### config.mk
export PLATFORM = ihp-sg13g2
export DESIGN_NAME = hd_program_loader
export DESIGN_NICKNAME = d
export VERILOG_FILES = /design/src/rtl/hd_program_loader_pkg.sv /design/src/rtl/hd_program_loader_timeout.sv /design/src/rtl/hd_program_loader.sv
export SDC_FILE = /design/constraint.sdc
export NUM_CORES = 1
export LEC_CHECK = 0
export BUFFER_PORTS_ARGS = -buffer_cell sg13g2_buf_4
export CAP_MARGIN = 20
export CORE_MARGIN = 20
export CORE_UTILIZATION = 55
export CTS_CLUSTER_DIAMETER = 150
export DETAILED_ROUTE_END_ITERATION = 6
export GPL_TIMING_DRIVEN = 1
export PLACE_DENSITY = 0.78
export SLEW_MARGIN = 30
export SYNTH_ARGS = -nofsm -noshare
export SYNTH_HDL_FRONTEND = slang
export SYNTH_SLANG_ARGS = --single-unit
### constraint.sdc
create_clock -name clock -period 5.3 [get_ports clock]
set_input_delay 0.265 -clock clock [delete_from_list [all_inputs] [get_ports clock]]
set_output_delay 0.265 -clock clock [all_outputs]
set_load 0.02 [all_outputs]
### src/rtl/hd_program_loader_pkg.sv
// Shared definitions for the HD program loader and the instruction memory.
//   loader_state_t : loader FSM state encoding
//   WR_NONE/WR_CODE: imem_wctrl codes (no write / write one word)
//   HD_WORD_W      : width of one HD data word
//   HD_TIMEOUT     : default per-word wait limit for hd_ack
package hd_program_loader_pkg;

  typedef enum logic [2:0] {
    ST_IDLE  = 3'd0,
    ST_CHECK = 3'd1,
    ST_REQ   = 3'd2,
    ST_WRITE = 3'd3,
    ST_DONE  = 3'd4
  } loader_state_t;

  localparam logic [2:0]  WR_NONE    = 3'b000;
  localparam logic [2:0]  WR_CODE    = 3'b001;

  localparam int unsigned HD_WORD_W  = 32;
  localparam int unsigned HD_TIMEOUT = 255;

endpackage

### src/rtl/hd_program_loader_timeout.sv
// Per-word hd_ack watchdog for the program loader.
//   clock, reset : system clock, asynchronous active-high reset
//   clear        : restart the count (ack seen, or not waiting)
//   enable       : one waiting cycle elapsed
//   expired      : this enabled cycle is the LIMIT-th consecutive wait cycle
module hd_timeout_counter #(
  parameter int unsigned LIMIT = 255
) (
  input  logic clock,
  input  logic reset,
  input  logic clear,
  input  logic enable,
  output logic expired
);

  localparam int unsigned W = $clog2(LIMIT + 1);

  logic [W-1:0] count;

  always_ff @(posedge clock or posedge reset) begin
    if (reset) begin
      count <= '0;
    end else if (clear) begin
      count <= '0;
    end else if (enable) begin
      count <= count + W'(1);
    end
  end

  // count holds the number of waiting cycles already completed, so the
  // LIMIT-th waiting cycle is the one where count == LIMIT-1.
  assign expired = enable && (count == W'(LIMIT - 1));

endmodule

### src/rtl/hd_program_loader.sv
// Copies a program image from the HD word interface into instruction memory,
// one 32-bit word per HD handshake, then requests exit from BIOS mode.
//   clock, reset         : system clock, asynchronous active-high reset
//   start                : begin a transfer (accepted only when idle)
//   hd_base, dest_base,
//   word_count           : transfer description, sampled on an accepted start
//   hd_req, hd_addr      : HD read request / word address (held until hd_ack)
//   hd_ack, hd_rdata     : HD read completion with data in the same cycle
//   imem_waddr/wdata/wctrl: instruction-memory write port (wctrl = WR_CODE for one cycle)
//   busy                 : transfer in progress (through the DONE cycle)
//   done                 : one-cycle end-of-transfer pulse
//   error                : sticky failure flag, cleared on the next accepted start
//   end_bios             : one-cycle pulse with done on a successful transfer
module hd_program_loader #(
  parameter int unsigned ADDR_W     = 32,
  parameter int unsigned IMEM_DEPTH = 201,
  parameter logic [2:0]  WR_CODE    = hd_program_loader_pkg::WR_CODE,
  parameter int unsigned TIMEOUT    = hd_program_loader_pkg::HD_TIMEOUT
) (
  input  logic              clock,
  input  logic              reset,
  input  logic              start,
  input  logic [ADDR_W-1:0] hd_base,
  input  logic [ADDR_W-1:0] dest_base,
  input  logic [ADDR_W-1:0] word_count,
  output logic              hd_req,
  output logic [ADDR_W-1:0] hd_addr,
  input  logic              hd_ack,
  input  logic [31:0]       hd_rdata,
  output logic [ADDR_W-1:0] imem_waddr,
  output logic [31:0]       imem_wdata,
  output logic [2:0]        imem_wctrl,
  output logic              busy,
  output logic              done,
  output logic              error,
  output logic              end_bios
);

  import hd_program_loader_pkg::*;

  localparam logic [ADDR_W:0] DEPTH_X = (ADDR_W + 1)'(IMEM_DEPTH);

  loader_state_t     state, state_next;
  logic [ADDR_W-1:0] hd_base_q, dest_q, count_q;
  logic [ADDR_W-1:0] idx, idx_next;
  logic              err_set, error_next;
  logic              expired;
  logic [ADDR_W:0]   span;

  // One extra bit so that dest_base+word_count wrapping past 2^ADDR_W is
  // treated as out of range rather than as a small end address.
  assign span = {1'b0, dest_q} + {1'b0, count_q};

  hd_timeout_counter #(
    .LIMIT (TIMEOUT)
  ) u_timeout (
    .clock   (clock),
    .reset   (reset),
    .clear   ((state != ST_REQ) || hd_ack),
    .enable  (state == ST_REQ),
    .expired (expired)
  );

  always_comb begin
    state_next = state;
    idx_next   = idx;
    err_set    = 1'b0;
    case (state)
      ST_IDLE: begin
        if (start) state_next = ST_CHECK;
      end
      ST_CHECK: begin
        idx_next = '0;
        if (count_q == '0) begin
          state_next = ST_DONE;
        end else if (span > DEPTH_X) begin
          err_set    = 1'b1;
          state_next = ST_DONE;
        end else begin
          state_next = ST_REQ;
        end
      end
      ST_REQ: begin
        if (hd_ack) begin
          state_next = ST_WRITE;
        end else if (expired) begin
          err_set    = 1'b1;
          state_next = ST_DONE;
        end
      end
      ST_WRITE: begin
        idx_next   = idx + ADDR_W'(1);
        state_next = (idx_next == count_q) ? ST_DONE : ST_REQ;
      end
      ST_DONE: begin
        state_next = ST_IDLE;
      end
      default: begin
        state_next = ST_IDLE;
      end
    endcase
  end

  always_comb begin
    error_next = error;
    if (state == ST_IDLE && start) begin
      error_next = 1'b0;
    end else if (err_set) begin
      error_next = 1'b1;
    end
  end

  always_ff @(posedge clock or posedge reset) begin
    if (reset) begin
      state     <= ST_IDLE;
      idx       <= '0;
      hd_base_q <= '0;
      dest_q    <= '0;
      count_q   <= '0;
      error     <= 1'b0;
    end else begin
      state <= state_next;
      idx   <= idx_next;
      error <= error_next;
      if (state == ST_IDLE && start) begin
        hd_base_q <= hd_base;
        dest_q    <= dest_base;
        count_q   <= word_count;
      end
    end
  end

  // Outputs are registered from the next state, so they line up with the
  // state they belong to instead of lagging it by a cycle.
  always_ff @(posedge clock or posedge reset) begin
    if (reset) begin
      hd_req     <= 1'b0;
      hd_addr    <= '0;
      imem_waddr <= '0;
      imem_wdata <= '0;
      imem_wctrl <= WR_NONE;
      done       <= 1'b0;
      end_bios   <= 1'b0;
    end else begin
      hd_req     <= (state_next == ST_REQ);
      imem_wctrl <= (state_next == ST_WRITE) ? WR_CODE : WR_NONE;
      done       <= (state_next == ST_DONE);
      end_bios   <= (state_next == ST_DONE) && !error_next;
      if (state_next == ST_REQ) begin
        hd_addr <= hd_base_q + idx_next;
      end
      if (state == ST_REQ && hd_ack) begin
        imem_wdata <= hd_rdata;
        imem_waddr <= dest_q + idx;
      end
    end
  end

  assign busy = (state != ST_IDLE);

endmodule

### ihp-sg13g2_excerpts/config.mk
# Some lines of ihp-sg13g2/config.mk
# A value set with ?= is a default, which the design's own settings replace.
export DONT_USE_CELLS += \
sg13g2_lgcp_1 \
sg13g2_sighold \
sg13g2_slgcp_1 \
sg13g2_dfrbp_2
export MIN_ROUTING_LAYER    ?= Metal2
export MAX_ROUTING_LAYER    ?= Metal5
### ihp-sg13g2_excerpts/tech.lef
# Some lines of ihp-sg13g2/lef/sg13g2_tech.lef
LAYER Metal2
  TYPE ROUTING ;
  DIRECTION VERTICAL ;
  PITCH 0.48 ;
  WIDTH 0.20 ;
END Metal2
LAYER Metal3
  TYPE ROUTING ;
  DIRECTION HORIZONTAL ;
  PITCH 0.42 ;
  WIDTH 0.20 ;
END Metal3
LAYER Metal4
  TYPE ROUTING ;
  DIRECTION VERTICAL ;
  PITCH 0.48 ;
  WIDTH 0.20 ;
END Metal4
LAYER Metal5
  TYPE ROUTING ;
  DIRECTION HORIZONTAL ;
  PITCH 0.42 ;
  WIDTH 0.20 ;
END Metal5
# Some lines of ihp-sg13g2/lef/sg13g2_stdcell.lef
SITE CoreSite
  CLASS CORE ;
  SIZE 0.48 BY 3.78 ;
END CoreSite
### ihp-sg13g2_excerpts/setRC.tcl
# Some lines of ihp-sg13g2/setRC.tcl
# kohm/um and pF/um, for estimates until the routed wires are extracted.
set_layer_rc -layer Metal2 -resistance 2.53519E-03 -capacitance 1.69121E-04
set_layer_rc -layer Metal3 -resistance 1.54329E-03 -capacitance 1.82832E-04
set_layer_rc -layer Metal4 -resistance 6.31424E-04 -capacitance 1.66454E-04
set_layer_rc -layer Metal5 -resistance 6.84051E-04 -capacitance 8.57431E-05
set_wire_rc -signal -resistance 2.07259E-03 -capacitance 1.73072E-04
set_wire_rc -clock -resistance 2.48603E-03 -capacitance 1.44812E-04
### ihp-sg13g2_excerpts/cells.lib
/* Parts of the Liberty data used for synthesis and timing (excerpt, values as in the source).
   Cells: for some kinds of gate, the type with the most instances after synthesis of the first run.
   It also covers part of the worst setup path after synthesis of the first run. Some of that path's
   arcs have their delay table, with only the index points near the path's slews and loads. Of an
   arc's conditions, only those that set its delay on the path are kept. Further tables are
   examples, with their first few index points only. Other cells, attributes and tables are omitted.
   */
/* ihp-sg13g2/lib/sg13g2_stdcell_typ_1p20V_25C.lib */
library (sg13g2_stdcell_typ_1p20V_25C) {
  delay_model : table_lookup;
  capacitive_load_unit (1,pf);
  leakage_power_unit : "1pW";
  time_unit : "1ns";
  voltage_unit : "1V";
  input_threshold_pct_fall : 50;
  input_threshold_pct_rise : 50;
  nom_temperature : 25;
  nom_voltage : 1.2;
  output_threshold_pct_fall : 50;
  output_threshold_pct_rise : 50;
  slew_lower_threshold_pct_fall : 20;
  slew_lower_threshold_pct_rise : 20;
  slew_upper_threshold_pct_fall : 80;
  slew_upper_threshold_pct_rise : 80;
  operating_conditions (sg13g2_stdcell_typ_1p20V_25C) {
    process : 1;
    temperature : 25;
    voltage : 1.2;
  }
  lu_table_template (TIMING_DELAY_7x7ds1) {
    variable_1 : input_net_transition;
    variable_2 : total_output_net_capacitance;
  }
  power_lut_template (passive_POWER_7x1ds1) {
    variable_1 : input_transition_time;
  }
  cell (sg13g2_a22oi_1) {
    area : 10.8486;
    pin (Y) {
      direction : "output";
      function : "!((A1*A2)+(B1*B2))";
      timing () {
        related_pin : "B2";
        timing_sense : negative_unate;
        timing_type : combinational;
        when : "(A1 * !A2)";
        cell_fall (TIMING_DELAY_7x7ds1) {
          index_1 ("0.0186, 0.0966, 0.174, 0.3294");
          index_2 ("0.001, 0.0234");
          values ( \
            "0.0346027, 0.128508", \
            "0.0598503, 0.170419", \
            "0.0741788, 0.206527", \
            "0.0935818, 0.263053" \
          );
        }
      }
    }
    pin (A1) {
      direction : "input";
      capacitance : 0.00310361;
      rise_capacitance : 0.00308057;
      fall_capacitance : 0.00312665;
    }
    pin (A2) {
      direction : "input";
      capacitance : 0.00309569;
      rise_capacitance : 0.00314706;
      fall_capacitance : 0.00304433;
    }
    pin (B1) {
      direction : "input";
      capacitance : 0.00303787;
      rise_capacitance : 0.00317505;
      fall_capacitance : 0.0029007;
    }
    pin (B2) {
      direction : "input";
      capacitance : 0.00301539;
      rise_capacitance : 0.00307879;
      fall_capacitance : 0.002952;
    }
  }
  cell (sg13g2_and2_2) {
    area : 10.8864;
    pin (X) {
      direction : "output";
      function : "(A*B)";
      timing () {
        related_pin : "B";
        timing_sense : positive_unate;
        timing_type : combinational;
        cell_fall (TIMING_DELAY_7x7ds1) {
          index_1 ("0.0186, 0.0966");
          index_2 ("0.001, 0.0468");
          values ( \
            "0.074497, 0.139171", \
            "0.114146, 0.179688" \
          );
        }
      }
    }
    pin (A) {
      direction : "input";
      capacitance : 0.00253864;
      rise_capacitance : 0.00254264;
      fall_capacitance : 0.00253463;
    }
    pin (B) {
      direction : "input";
      capacitance : 0.00255322;
      rise_capacitance : 0.00261141;
      fall_capacitance : 0.00249503;
    }
  }
  cell (sg13g2_buf_1) {
    area : 7.2576;
    cell_leakage_power : 110.317;
    pin (X) {
      direction : "output";
      function : "A";
    }
    pin (A) {
      direction : "input";
      capacitance : 0.00226339;
      rise_capacitance : 0.00229273;
      fall_capacitance : 0.00223405;
    }
  }
  cell (sg13g2_dfrbpq_1) {
    area : 48.9888;
    cell_leakage_power : 510.516;
    pin (Q) {
      direction : "output";
      function : "IQ";
      timing () {
        related_pin : "CLK";
        timing_sense : non_unate;
        timing_type : rising_edge;
        cell_rise (TIMING_DELAY_7x7ds1) {
          index_1 ("0.0186, 0.0966");
          index_2 ("0.001, 0.0234");
          values ( \
            "0.156312, 0.221556", \
            "0.193883, 0.259702" \
          );
        }
      }
    }
    pin (CLK) {
      direction : "input";
      capacitance : 0.00276968;
      rise_capacitance : 0.00296935;
      fall_capacitance : 0.00253673;
      internal_power () {
        rise_power (passive_POWER_7x1ds1) {
          index_1 ("0.0186, 0.0966, 0.174");
          values ( \
            "0.0110468, 0.0106605, 0.0106869" \
          );
        }
      }
    }
    pin (D) {
      direction : "input";
      capacitance : 0.00141962;
      rise_capacitance : 0.00140953;
      fall_capacitance : 0.00142972;
    }
    pin (RESET_B) {
      direction : "input";
      capacitance : 0.00508666;
      rise_capacitance : 0.00509659;
      fall_capacitance : 0.00507838;
    }
    ff (IQ,IQN) {
      clear : "RESET_B'";
      clocked_on : "CLK";
      next_state : "D";
    }
  }
  cell (sg13g2_mux2_1) {
    area : 18.144;
    cell_leakage_power : 246.339;
    pin (X) {
      direction : "output";
      function : "(!S*A0)+(S*A1)";
    }
    pin (A0) {
      direction : "input";
      capacitance : 0.00278055;
      rise_capacitance : 0.00282301;
      fall_capacitance : 0.00273808;
    }
    pin (A1) {
      direction : "input";
      capacitance : 0.00288461;
      rise_capacitance : 0.0029269;
      fall_capacitance : 0.00284232;
    }
    pin (S) {
      direction : "input";
      capacitance : 0.00505031;
      rise_capacitance : 0.00509659;
      fall_capacitance : 0.00500403;
    }
  }
  cell (sg13g2_nand2_1) {
    area : 7.2576;
    cell_leakage_power : 81.2456;
    pin (Y) {
      direction : "output";
      function : "!(A*B)";
    }
    pin (A) {
      direction : "input";
      capacitance : 0.00288593;
      rise_capacitance : 0.00292764;
      fall_capacitance : 0.00284422;
    }
    pin (B) {
      direction : "input";
      capacitance : 0.00297812;
      rise_capacitance : 0.00309603;
      fall_capacitance : 0.0028602;
    }
  }
  cell (sg13g2_nand4_1) {
    area : 10.8864;
    pin (Y) {
      direction : "output";
      function : "!(A*B*C*D)";
      timing () {
        related_pin : "B";
        timing_sense : negative_unate;
        timing_type : combinational;
        cell_rise (TIMING_DELAY_7x7ds1) {
          index_1 ("0.0186, 0.0966");
          index_2 ("0.001, 0.0234");
          values ( \
            "0.0312434, 0.0946567", \
            "0.059887, 0.138172" \
          );
        }
      }
    }
    pin (A) {
      direction : "input";
      capacitance : 0.00287103;
      rise_capacitance : 0.00290247;
      fall_capacitance : 0.00283958;
    }
    pin (B) {
      direction : "input";
      capacitance : 0.00301034;
      rise_capacitance : 0.00310698;
      fall_capacitance : 0.00291369;
    }
    pin (C) {
      direction : "input";
      capacitance : 0.00302907;
      rise_capacitance : 0.00313842;
      fall_capacitance : 0.00291972;
    }
    pin (D) {
      direction : "input";
      capacitance : 0.00299934;
      rise_capacitance : 0.00312127;
      fall_capacitance : 0.00287742;
    }
  }
  cell (sg13g2_o21ai_1) {
    area : 9.072;
    cell_leakage_power : 126.64;
    pin (Y) {
      direction : "output";
      function : "!((A1+A2)*B1)";
      timing () {
        related_pin : "A2";
        timing_sense : negative_unate;
        timing_type : combinational;
        cell_rise (TIMING_DELAY_7x7ds1) {
          index_1 ("0.0186, 0.0966, 0.174");
          index_2 ("0.001, 0.0234");
          values ( \
            "0.0584838, 0.216364", \
            "0.0878974, 0.251992", \
            "0.108542, 0.286795" \
          );
        }
      }
    }
    pin (A1) {
      direction : "input";
      capacitance : 0.00337155;
      rise_capacitance : 0.00346418;
      fall_capacitance : 0.00327892;
    }
    pin (A2) {
      direction : "input";
      capacitance : 0.0033406;
      rise_capacitance : 0.00352754;
      fall_capacitance : 0.00315366;
    }
    pin (B1) {
      direction : "input";
      capacitance : 0.00320963;
      rise_capacitance : 0.00329962;
      fall_capacitance : 0.00311964;
    }
  }
  cell (sg13g2_or4_1) {
    area : 14.5152;
    pin (X) {
      direction : "output";
      function : "(A+B+C+D)";
      timing () {
        related_pin : "A";
        timing_sense : positive_unate;
        timing_type : combinational;
        cell_fall (TIMING_DELAY_7x7ds1) {
          index_1 ("0.0186, 0.0966, 0.174");
          index_2 ("0.001, 0.0234, 0.039");
          values ( \
            "0.186325, 0.273292, 0.314355", \
            "0.21251, 0.299456, 0.341238", \
            "0.231399, 0.318971, 0.360401" \
          );
        }
      }
    }
    pin (A) {
      direction : "input";
      capacitance : 0.00258785;
      rise_capacitance : 0.00260102;
      fall_capacitance : 0.00257468;
    }
    pin (B) {
      direction : "input";
      capacitance : 0.00249715;
      rise_capacitance : 0.00253225;
      fall_capacitance : 0.00246206;
    }
    pin (C) {
      direction : "input";
      capacitance : 0.00246439;
      rise_capacitance : 0.00251537;
      fall_capacitance : 0.00241342;
    }
    pin (D) {
      direction : "input";
      capacitance : 0.00238229;
      rise_capacitance : 0.00248657;
      fall_capacitance : 0.00227801;
    }
  }
}
# Cells and area after synthesis of the first run, for the excerpt's cell types
[synth_cells_by_type]
columns = ["cell_type", "count", "total_area_um2"]
rows = [
  ["dfrbpq_1", 239, 11708.3],
  ["buf_1", 179, 1299.1],
  ["mux2_1", 154, 2794.2],
  ["o21ai_1", 149, 1351.7],
  ["nand2_1", 147, 1066.9],
  ["nand4_1", 36, 391.9],
  ["a22oi_1", 26, 282.1],
  ["or4_1", 8, 116.1],
  ["and2_2", 1, 10.9],
  ["other types (30)", 913, 9835.9],
  ["all cells", 1852, 28857.0],
]

# Worst setup path after synthesis of the first run, arc by arc
# OpenSTA, ideal clock, no wires.
[synth_path_start]
path_kind = "reg-to-reg"
launch_clock_arrival_ns = 0.0000
[synth_path_arcs]
columns = ["cell_type", "pins", "edge_in_out", "input_transition_ns", "fanout", "load_pF", "cell_delay_ns", "out_arrival_ns"]
rows = [
  ["dfrbpq_1", "CLK -> Q", "rise -> rise", 0.0000, 1, 0.0173, 0.1948, 0.1948],
  ["buf_16", "A -> X", "rise -> rise", 0.0798, 7, 0.0202, 0.0894, 0.2842],
  ["nor2b_2", "B_N -> Y", "rise -> rise", 0.0220, 1, 0.0087, 0.1030, 0.3872],
  ["buf_8", "A -> X", "rise -> rise", 0.0546, 9, 0.0307, 0.0850, 0.4723],
  ["mux2_1", "S -> X", "rise -> fall", 0.0303, 1, 0.0036, 0.1511, 0.6234],
  ["buf_4", "A -> X", "fall -> fall", 0.0371, 4, 0.0117, 0.0788, 0.7021],
  ["and2_2", "B -> X", "fall -> fall", 0.0248, 2, 0.0089, 0.0888, 0.7909],
  ["o21ai_1", "A1 -> Y", "fall -> rise", 0.0301, 1, 0.0039, 0.0911, 0.8820],
  ["buf_4", "A -> X", "rise -> rise", 0.0826, 4, 0.0175, 0.1187, 1.0007],
  ["a22oi_1", "B2 -> Y", "rise -> fall", 0.0372, 1, 0.0036, 0.0518, 1.0525],
  ["buf_4", "A -> X", "fall -> fall", 0.0504, 4, 0.0112, 0.0848, 1.1373],
  ["nand4_1", "B -> Y", "fall -> rise", 0.0249, 1, 0.0031, 0.0396, 1.1769],
  ["[... 5 more ...]", "-", "-", "-", "-", "-", "-", "-"],
  ["nor4_2", "C -> Y", "fall -> rise", 0.0322, 6, 0.0206, 0.2134, 2.0017],
  ["a22oi_1", "B2 -> Y", "rise -> fall", 0.2315, 1, 0.0036, 0.0980, 2.0997],
  ["buf_4", "A -> X", "fall -> fall", 0.0882, 4, 0.0143, 0.1052, 2.2048],
  ["a221oi_1", "A1 -> Y", "fall -> rise", 0.0284, 1, 0.0057, 0.1524, 2.3572],
  ["nor4_2", "A -> Y", "rise -> fall", 0.1407, 3, 0.0117, 0.0919, 2.4492],
  ["o21ai_1", "A1 -> Y", "fall -> rise", 0.0612, 1, 0.0039, 0.1027, 2.5519],
  ["buf_4", "A -> X", "rise -> rise", 0.0778, 4, 0.0174, 0.1161, 2.6680],
  ["a21oi_2", "A1 -> Y", "rise -> fall", 0.0370, 2, 0.0063, 0.0543, 2.7222],
  ["o21ai_1", "A2 -> Y", "fall -> rise", 0.0418, 2, 0.0065, 0.1065, 2.8288],
  ["o21ai_1", "A2 -> Y", "rise -> fall", 0.1035, 3, 0.0082, 0.0982, 2.9270],
  ["and4_1", "C -> X", "fall -> fall", 0.0735, 1, 0.0026, 0.1044, 3.0314],
  ["or4_1", "A -> X", "fall -> fall", 0.0238, 1, 0.0014, 0.1898, 3.2211],
]
[synth_capture]
arrival_ns = 3.2211
required_time_ns = 5.1761
slack_ns = 1.9550

==> results.toml, run 1 <==
[clock_network]
cts_resized = 0
hold_buffers = 0
clk_latency_ns = 0.30
clkSinkCount = 239
cts_buffers = 39
post-cts-setup-buffer-count = 0
path_clk_slew_ns = 0.03
cts_tree = "done"
cts_max_level = 3
clock-root-buffer = "buf_8"
ctsLongestPathBuffers = 3

[power]
p_sw_share_pct = 26.7
clkPwrFrac_pct = 21.9
vdd_drop_max_mv = 2.93
pwr-share-seq_pct = 49.8
power.switching_mw = 1.85
finalPower_mw = 6.93
power.density_nw_per_um2 = 212
p_leak_nw = 1380
combinationalPowerShare_pct = 28.3
p_int_mw = 5.08

[grt]
grt_overflow = 0
grt_pass1_wl_microns = 89100
grt_max_degree = 9
first_global_vias = 13200
antenna_found_initial = 0
track_usage_pct = 10.3

[outcome]
run_status = "finished clean"

[place]
dp.cells = 1980
gp_congestion = 0.564
portBuffers = 233
dpl-instance-area_sq_um = 31000
dp_hpwl_microns = 47100
dpl_worst_slack_ns = 1.06

[final_layout]
multi_input_area_sq_um = 14500
num-fill-cells = 2532
layout_common_cells = "239 x dfrbpq_1, 233 x buf_4, 154 x mux2_1, 149 x o21ai_1, 147 x nand2_1"
ff_latch_area_sq_um = 11700
drive_gt1_share_pct = 14.7
layout_commonest_cell = "dfrbpq_1"
area_growth_pct = 13.0
stdcell_count = 2022
nets = 2153
num_antenna_cells = 0
fin_util_pct = 64.0
final_area_sq_um = 32600

[synth]
syn_area_sq_um = 28900
ys_types = 39
ys_ff_latch = 239
yosysWarnings = 1
syn_avg_cell_area_sq_um = 15.6
yosysSeqAreaShare_pct = 40.6
ys.flop_type = "dfrbpq_1"
synthCells = 1852

[detailed_routing]
drc = 0
ant_nets = 0
via_count = 13100
drt-metal2-wl_microns = 28600
first_iter_violations = 672
avgViaCountPerCell = 6.47
metal3_wirelength_microns = 27200
drt_first_pass_iters = 5
wl_metal4_microns = 2360
post_drt_wl_per_cell_microns = 28.7
wirelength_microns = 58100

[sta]
finalWorstSetupSlack_ns = 0.930
worst_hold_slack_ns = 0.159
finClkSkew_ns = 0.00971
fin_tns_setup_ns = 0
slew_viol_final = 0
slew_headroom_pct = 81.0
rsz0062_at_grt = "no"
min_period_ns = 4.37
tightest_slew_ns = 0.475
drv_fanout = 0
setup_viol = 0
hold_viol_final = 0
max_freq_ghz = 0.229
post-route-period-util_pct = 82.4

[hold_path]
hold_end = "dest_q[31]$_DFFE_PP0P_"
hold_class = "input pin to flop"
min_path_cells = 2
hold_path_startpoint = "dest_base[31]"

[floorplanning]
dieArea_sq_um = 72400
core-area_sq_um = 51000
die_w_microns = 269
start_util_pct = 56.6
fp-row-count = 59
tap-cell-count = 0
die_h_microns = 269
io_pins = 236

[flow_run]
drv_cap = 0

[worst_setup_path]
worstSetupEndpointType = "flop"
r2r_slack_ns = 0.93
cp.required_ns = 5.47
cp_max_fo = 8
worstRegToRegCells = 22
arrival_ns = 4.54
worstSetupPathType = "flop to flop"
rr_startpoint = "state[0]$_DFF_PP0_"
cp-start-kind = "flop"
r2r-end = "hd_addr[31]$_DFFE_PP0P_"
==> cell usage after synthesis (all sizes together) (16+ instances only) <==
| cell | n | share of area [%] |
|---|---|---|
| xnor2 | 145 | 7.3 |
| a221oi | 17 | 0.86 |
| mux2 | 154 | 9.7 |
| a22oi | 26 | 0.98 |
| nor3 | 59 | 1.9 |
| nor2 | 129 | 3.3 |
| nand4 | 36 | 1.4 |
| and2 | 44 | 1.4 |
| a21oi | 110 | 3.6 |
| nor4 | 33 | 1.4 |
| inv | 64 | 1.2 |
| a21o | 37 | 1.6 |
| xor2 | 50 | 2.5 |
| and3 | 16 | 0.70 |
| dfrbpq | 239 | 41 |
| nand2b | 27 | 0.85 |
| o21ai | 149 | 4.7 |
| nand3 | 42 | 1.3 |
| nand2 | 150 | 3.8 |
| or2 | 30 | 0.94 |
| nor2b | 22 | 0.70 |
| buf | 245 | 8.0 |
==> sequential cells by signal, indices dropped and copies added, names as in the netlist <==
| signal | flops |
|---|---|
| count_q | 32 |
| dest_q | 32 |
| done | 1 |
| end_bios | 1 |
| error | 1 |
| hd_addr | 32 |
| hd_base_q | 32 |
| hd_req | 1 |
| idx | 32 |
| imem_waddr | 32 |
| imem_wctrl | 1 |
| imem_wdata | 32 |
| state | 2 |
| u_timeout.count | 8 |
==> final cells by class <==
type	instances	share of cell area [%]
Multi-Input combinational cell	1303	44.4
Sequential cell	239	35.9
Timing Repair Buffer	372	13.5
Clock buffer	41	5.10
Inverter	64	1.08
Tie cell	2	0.0445
Clock inverter	1	0.0167
==> how the worst max path moves through the flow <==
stage / to / slack (ns) / depth (start not counted) / startpoint
2_1_floorplan: count_q[0]$_DFFE_PP0P_ / 0.79 / 1 / reset
3_3_place_gp: hd_addr[31]$_DFFE_PP0P_ / 1.30 / 22 / done$_DFF_PP0_
3_5_place_dp: hd_addr[31]$_DFFE_PP0P_ / 1.06 / 22 / done$_DFF_PP0_
4_1_cts: hd_addr[31]$_DFFE_PP0P_ / 1.03 / 22 / done$_DFF_PP0_
5_1_grt: hd_addr[31]$_DFFE_PP0P_ / 0.60 / 22 / done$_DFF_PP0_
6_report: hd_addr[31]$_DFFE_PP0P_ / 0.93 / 22 / state[0]$_DFF_PP0_
==> worst max-delay path: stages, from the launching register on <==
cell	delay [ns]
dfrbpq_1	0.24
nand2b_1	0.21
buf_1	0.20
buf_1	0.18
o21ai_1	0.13
o21ai_1	0.11
o21ai_1	0.24
a22oi_1	0.17
nand4_1	0.08
nand3_1	0.18
a221oi_1	0.39
o21ai_1	0.17
and4_1	0.14
nor4_2	0.27
a22oi_1	0.21
a221oi_1	0.22
nor4_2	0.11
o21ai_1	0.26
a21oi_2	0.13
o21ai_1	0.15
o21ai_1	0.13
and4_1	0.13
or4_1	0.20
==> power by group through the flow <==
stage          logic (mW)  registers [mW]  clock network [mW]
3_5_place_dp         1.95            3.47                   0
6_report             1.96            3.45                1.52
2_1_floorplan        1.42            3.39                   0
3_3_place_gp         1.89            3.45                   0
5_1_grt              2.13            3.50                1.59
4_1_cts              1.96            3.46                1.53
==> per-layer routing <==
metal / part of all wire, % / track usage [%] / vias to the layer above
Metal4: 4.1 / 0.321 / 4
Metal5: 0.029 / 0 / -
Metal2: 49 / 24.4 / 5964
Metal1: - / - / 6730
Metal3: 47 / 17.1 / 379
==> kinds of logic (layout without fill, tap and decap cells) <==
logic type	after synthesis	after routing	synth area share, %
simple gates	615	615	19.0
compound gates	339	339	11.7
buf+inv	309	478	9.20
flops	239	239	40.6
xor+xnor	195	195	9.81
mux	154	154	9.68
other cells	1	2	0.0252
Note: power is estimated with default switching activity, not from simulation.
==> inputs of run 2 (changes only) <==
- clock period: 5.3 -> 4.11 ns (I/O delays scaled with it)
==> run 2 against run 1 <==
  * Utilization up 0.41 points
  * Die area unchanged
  * Global-route usage up 0.072 points
  * Final cell count up 1.2%
  * Sequential share of layout area down 0.23 points
  * Via count up 1.3%
  * Critical path type unchanged
  * Wire length up 1.1%
  * Critical path depth up 1
  * First-iteration DRC count up 13%
  * Clock skew up 0.0023 ns
  * Count of clock-buffer cells in the layout unchanged
  * Largest cell class unchanged
  * Largest power group unchanged
==> results.toml, run 2 (same netlist as run 1, synthesis figures left out) <==
[floorplanning]
start_util_pct = 56.6
die_h_microns = 269
fp-row-count = 59
io_pins = 236
dieArea_sq_um = 72400
core-area_sq_um = 51000
tap-cell-count = 0
die_w_microns = 269

[worst_setup_path]
arrival_ns = 4.01
crit_family = "simple AND/OR/NAND/NOR gates"
crit_buf_inv = 4
cp_max_fo = 8
cp-start-kind = "flop"
crit_top_cell = "and4_1"
worstSetupPathType = "flop to flop"
timing.critical_path.slowest_cell_delay_ns = 0.29
worstSetupEndpointType = "flop"
cp.required_ns = 4.28
cp_slowest_cell = "and4_2"
path_cells = "and4_2 > and4_1 > and4_1 > nand4_1 > nor4_2 > nand4_1 > buf_1 > nor2_1 > and4_1 > nand2_1 > xor2_1 > a21oi_1 > a21oi_1 > and4_1 > nor2b_1 > o21ai_1 > o21ai_1 > nand2_2 > inv_4 > buf_1 > buf_1 > nor2_1 > a21oi_1"

[clock_network]
cts_tree = "done"
clkSinkCount = 239
ctsLongestPathBuffers = 3
path_clk_slew_ns = 0.03
cts_max_level = 3
hold_buffers = 0
clock-root-buffer = "buf_8"
cts_buffers = 39
clk_latency_ns = 0.31

[outcome]
run_status = "finished clean"

[final_layout]
num-fill-cells = 2511
stdcell_count = 2047
ff_latch_area_sq_um = 11700
drive_gt1_share_pct = 14.8
area_growth_pct = 13.8
layout_commonest_cell = "dfrbpq_1"
multi_input_area_sq_um = 14500
nets = 2178
layout_common_cells = "239 x dfrbpq_1, 233 x buf_4, 162 x buf_1, 154 x mux2_1, 149 x o21ai_1"
num_antenna_cells = 0

[detailed_routing]
wl_metal4_microns = 2430
post_drt_wl_per_cell_microns = 28.7
drt-metal2-wl_microns = 29300
wirelength_microns = 58800
via_count = 13200
ant_nets = 0
drt_first_pass_iters = 5
first_iter_violations = 757
drc = 0
avgViaCountPerCell = 6.47
metal3_wirelength_microns = 27000

[hold_path]
hold_class = "input pin to flop"

[power]
p_int_mw = 6.56
p_sw_share_pct = 26.8
clkPwrFrac_pct = 22.0
pwr-share-seq_pct = 49.5
combinationalPowerShare_pct = 28.5
power.switching_mw = 2.41
power.density_nw_per_um2 = 273
vdd_drop_max_mv = 3.55
p_leak_nw = 1370

[sta]
hold_viol_final = 0
post-route-period-util_pct = 93.4
worst_hold_slack_ns = 0.0922
max_freq_ghz = 0.260
finClkSkew_ns = 0.0120
slew_viol_final = 0
tightest_slew_ns = 0.441
drv_fanout = 0
finalWorstSetupSlack_ns = 0.271
min_period_ns = 3.84
setup_viol = 0
slew_headroom_pct = 82.4

[grt]
grt_max_degree = 9
grt_pass1_wl_microns = 89600
grt_overflow = 0
antenna_found_initial = 0
first_global_vias = 13300
track_usage_pct = 10.3

[flow_run]
drv_cap = 0

[place]
gp_congestion = 0.558
dp_hpwl_microns = 47100
portBuffers = 233
dp.cells = 1992
dpl_worst_slack_ns = 0.187
run 2: cell types whose count changed in the layout (fill, tap and decap cells not counted):
cell    previous run  this run
inv_2              0         1
inv_1             64        63
nor4_1            29        27
and4_2             0         1
and4_1             8         7
buf_2              0         2
buf_1            139       162
nor4_2             4         6
run 2: what timing repair did:
action | CTS | global route
setup buffers | 0 | 13
hold endpoints to repair | 0 | 0
setup endpoints to repair | 0 | 24
gates resized for setup | 0 | 3
run 2: final timing paths:
kind | start | endpoint | slack [ns] | cells past startpoint
hold reg to reg | imem_waddr[25]$_DFFE_PP0P_ | imem_waddr[25]$_DFFE_PP0P_ | 0.28 | 2
setup / recovery | idx[3]$_DFF_PP0_ | hd_addr[6]$_DFFE_PP0P_ | 0.27 | 23
hold / removal | word_count[17] | count_q[17]$_DFFE_PP0P_ | 0.09 | 2
max in group asynchronous | reset | imem_waddr[11]$_DFFE_PP0P_ | 2.72 | 7
min in group asynchronous | reset | idx[17]$_DFF_PP0_ | 0.23 | 2
setup reg to reg | idx[3]$_DFF_PP0_ | hd_addr[6]$_DFFE_PP0P_ | 0.27 | 23
run 2: power by group through the flow:
stage / Sequential (mW) / Clock [mW] / Combinational, mW
5_1_grt: 4.51 / 2.06 / 2.78
3_3_place_gp: 4.44 / 0 / 2.46
3_5_place_dp: 4.46 / 0 / 2.52
6_report: 4.44 / 1.97 / 2.56
2_1_floorplan: 4.35 / 0 / 1.83
4_1_cts: 4.45 / 1.98 / 2.54
run 2: through the flow:
stage	area, sq um	util, %	TNS (ns)	power (mW)
after floorplan	28900	-	0	6.17
after global placement	31000	60.9	0	6.90
after detailed placement	31000	60.9	0	6.98
after CTS	32700	64.2	0	8.97
after global routing	32800	64.4	-0.0153	9.35
final	32800	64.4	0	8.97
run 2: cell type report:
cell class	instances	share of cell area [%]
multi-input cells	1303	44.2
flip-flops and latches	239	35.7
repair buffers	397	13.9
clock buffers	41	5.07
inverters	64	1.08
tie cells	2	0.0442
clock inverters	1	0.0166
run 2: metal layers:
metal | GRT usage [%] | vias to the layer above | part of all wire (%)
Metal5 | 0 | - | 0.043
Metal4 | 0.457 | 6 | 4.1
Metal3 | 17.0 | 419 | 46
Metal2 | 24.8 | 6034 | 50
Metal1 | - | 6790 | -
run 2: worst reg2reg max path, stage delays in order (launching register included):
cell and delay (ns):
dfrbpq_1 0.27, and4_2 0.29, and4_1 0.25, and4_1 0.29
nand4_1 0.18, nor4_2 0.20, nand4_1 0.17, buf_1 0.16
nor2_1 0.16, and4_1 0.26, nand2_1 0.15, xor2_1 0.13
a21oi_1 0.09, a21oi_1 0.05, and4_1 0.11, nor2b_1 0.06
o21ai_1 0.08, o21ai_1 0.09, nand2_2 0.13, inv_4 0.08
buf_1 0.19, buf_1 0.19, nor2_1 0.06, a21oi_1 0.07
==> inputs of run 3 (changes only) <==
- CAP_MARGIN: 20 -> 15
- CTS_BUF_LIST: not set -> sg13g2_buf_16
- SYNTH_HIERARCHICAL: not set -> 1
==> run 3 against run 2 <==
  * Sequential power is 16% lower
  * Clock power is 10% higher
  * Global-route usage is 0.48 points higher
  * Synthesized cell count is 3.1% higher
  * Utilization is 0.66 points higher
  * Fmax is 3.4% higher
  * Power is 18% lower
  * Wire length is 3.8% higher
  * Combinational power is 43% lower
  * Critical endpoint is now hd_addr[26]$_DFFE_PP0P_
==> results.toml, run 3 <==
[outcome]
run_status = "finished clean"

[synth]
syn_avg_cell_area_sq_um = 15.0
synth_commonest_cells = "239 x dfrbpq_1, 204 x nand2_1, 194 x o21ai_1, 182 x buf_1, 135 x xnor2_1"
ys_ff_latch = 239
yosysWarnings = 4
yosysTopAreaCell = "dfrbpq_1"
syn_area_sq_um = 28700
synth_area_leaders = "dfrbpq_1 41%, mux2_1 7.7%, xnor2_1 6.8%, o21ai_1 6.1%, nand2_1 5.2%"
ys.flop_type = "dfrbpq_1"
synth.most_common_cell = "dfrbpq_1"
synth_top_area_share_pct = 40.8
synthCells = 1909
yosysSeqAreaShare_pct = 40.8
ys_types = 36

[worst_setup_path]
worstSetupEndpointType = "flop"
worstSetupPathType = "flop to flop"
cp-start-kind = "flop"
arrival_ns = 3.83
r2r_slack_ns = 0.40
cp.required_ns = 4.22
cp_max_fo = 8

[sta]
max_freq_ghz = 0.269
drv_fanout = 0
slew_viol_final = 0
rsz0062_at_grt = "no"
worst_hold_slack_ns = 0.110
tightest_slew_ns = 0.471
setup_viol = 0
min_period_ns = 3.71
fin_tns_setup_ns = 0
hold_viol_final = 0
post-route-period-util_pct = 90.4
finClkSkew_ns = 0.00890
slew_headroom_pct = 81.2

[power]
vdd_drop_max_mv = 7.05
finalPower_mw = 7.36
p_leak_nw = 1350
power.density_nw_per_um2 = 222

[place]
gp_congestion = 0.562
portBuffers = 233
dp_hpwl_microns = 49000

[grt]
grt_pass1_wl_microns = 93100
first_global_vias = 13600
track_usage_pct = 10.8
antenna_found_initial = 0
grt_max_degree = 9
grt_overflow = 0

[clock_network]
cts_max_level = 3
path_clk_slew_ns = 0.03
cts_tree = "done"
clk_latency_ns = 0.26
post-cts-setup-buffer-count = 0
ctsLongestPathBuffers = 3
hold_buffers = 0
cts_buffers = 39
clkSinkCount = 239
cts_resized = 0
clock-root-buffer = "buf_16"

[detailed_routing]
first_iter_violations = 834
avgViaCountPerCell = 6.58
drc = 0
wirelength_microns = 61000
post_drt_wl_per_cell_microns = 29.0
drt_first_pass_iters = 5
via_count = 13800
ant_nets = 0

[floorplanning]
die_h_microns = 268
die_w_microns = 268
dieArea_sq_um = 72000
io_pins = 236
fp-row-count = 59
tap-cell-count = 0
core-area_sq_um = 50800
start_util_pct = 56.4

[final_layout]
nets = 2232
layout_commonest_cell = "dfrbpq_1"
layout_common_cells = "239 x dfrbpq_1, 233 x buf_4, 204 x nand2_1, 194 x o21ai_1, 150 x buf_1"
num_antenna_cells = 0
area_growth_pct = 15.4
drive_gt1_share_pct = 14.0

[flow_run]
drv_cap = 0

[hold_path]
hold_class = "input pin to flop"
[run 3: cell count changes after synthesis, moves of 13 or more]
cell     change
buf_2       +15
buf_4       -13
mux2_1      -33
nand2_1     +57
nand3_1     +22
nand4_1     -17
o21ai_1     +45
[run 3: power breakdown]
group          switching (mW)  total [mW]  internal, mW
sequential              0.265        3.72          3.45
combinational           0.791        1.47         0.681
clock                   0.721        2.17          1.45
total                    1.78        7.36          5.59
[run 3: worst paths after layout]
check	from	end	cells past startpoint
max reg2reg	idx[0]$_DFF_PP0_	hd_addr[26]$_DFFE_PP0P_	21
max	idx[0]$_DFF_PP0_	hd_addr[26]$_DFFE_PP0P_	21
min	word_count[27]	count_q[27]$_DFFE_PP0P_	3
min in group asynchronous	reset	idx[25]$_DFF_PP0_	2
max in group asynchronous	reset	imem_wdata[29]$_DFFE_PP0P_	7
min reg2reg	imem_waddr[10]$_DFFE_PP0P_	imem_waddr[10]$_DFFE_PP0P_	2
[run 3: cells by family after synthesis]
logic type / Yosys count / synth area share [%]
AND/OR/NAND/NOR: 675 / 20.7
AO/OA/AOI/OAI: 382 / 13.2
buffers and inverters: 305 / 8.14
flip-flops: 239 / 40.8
XOR/XNOR: 186 / 9.42
multiplexers: 121 / 7.66
other: 1 / 0.0253
[run 3: area by class of cell]
class / instances / area [sq um]
clock buffers: 41 / 1860
clock inverters: 1 / 5.44
fillers: 2471 / 17700
inverters: 67 / 368
multi-input cells: 1364 / 14600
flip-flops and latches: 239 / 11700
tie cells: 2 / 14.5
repair buffers: 387 / 4520
[run 3: metrics by stage]
stage | util, % | setup WS (ns) | cell area (sq um) | std cells
2_1_floorplan | - | 1.06 | 28700 | 1910
3_3_place_gp | 61.4 | 0.628 | 31200 | 2059
3_5_place_dp | 61.4 | 0.468 | 31200 | 2059
4_1_cts | 65.1 | 0.439 | 33100 | 2101
5_1_grt | 65.1 | 0.0434 | 33100 | 2101
6_report | 65.1 | 0.395 | 33100 | 2101
[run 3: worst max-delay path: stages (launching register included)]
cell and delay (ns):
dfrbpq_1 0.25, nand4_1 0.13, buf_1 0.15, or4_1 0.31
nor4_1 0.32, and4_1 0.29, and3_1 0.21, nand3_1 0.18
and2_1 0.14, or2_1 0.13, nor3_1 0.09, a21o_1 0.10
a22oi_1 0.07, nor4_1 0.23, a21oi_1 0.11, nand3b_1 0.07
nor2_1 0.06, a21oi_2 0.20, buf_1 0.21, buf_1 0.19
nand2_1 0.08, o21ai_1 0.05
[run 3: layer usage]
| layer | vias to the layer above | part of all wire, % | wire, microns | track usage [%] |
|---|---|---|---|---|
| Metal3 | 478 | 47 | 28600 | 18.1 |
| Metal4 | 6 | 4.7 | 2840 | 0.531 |
| Metal5 | - | 0.071 | 43 | 0 |
| Metal1 | 6998 | - | - | - |
| Metal2 | 6337 | 48 | 29500 | 25.4 |
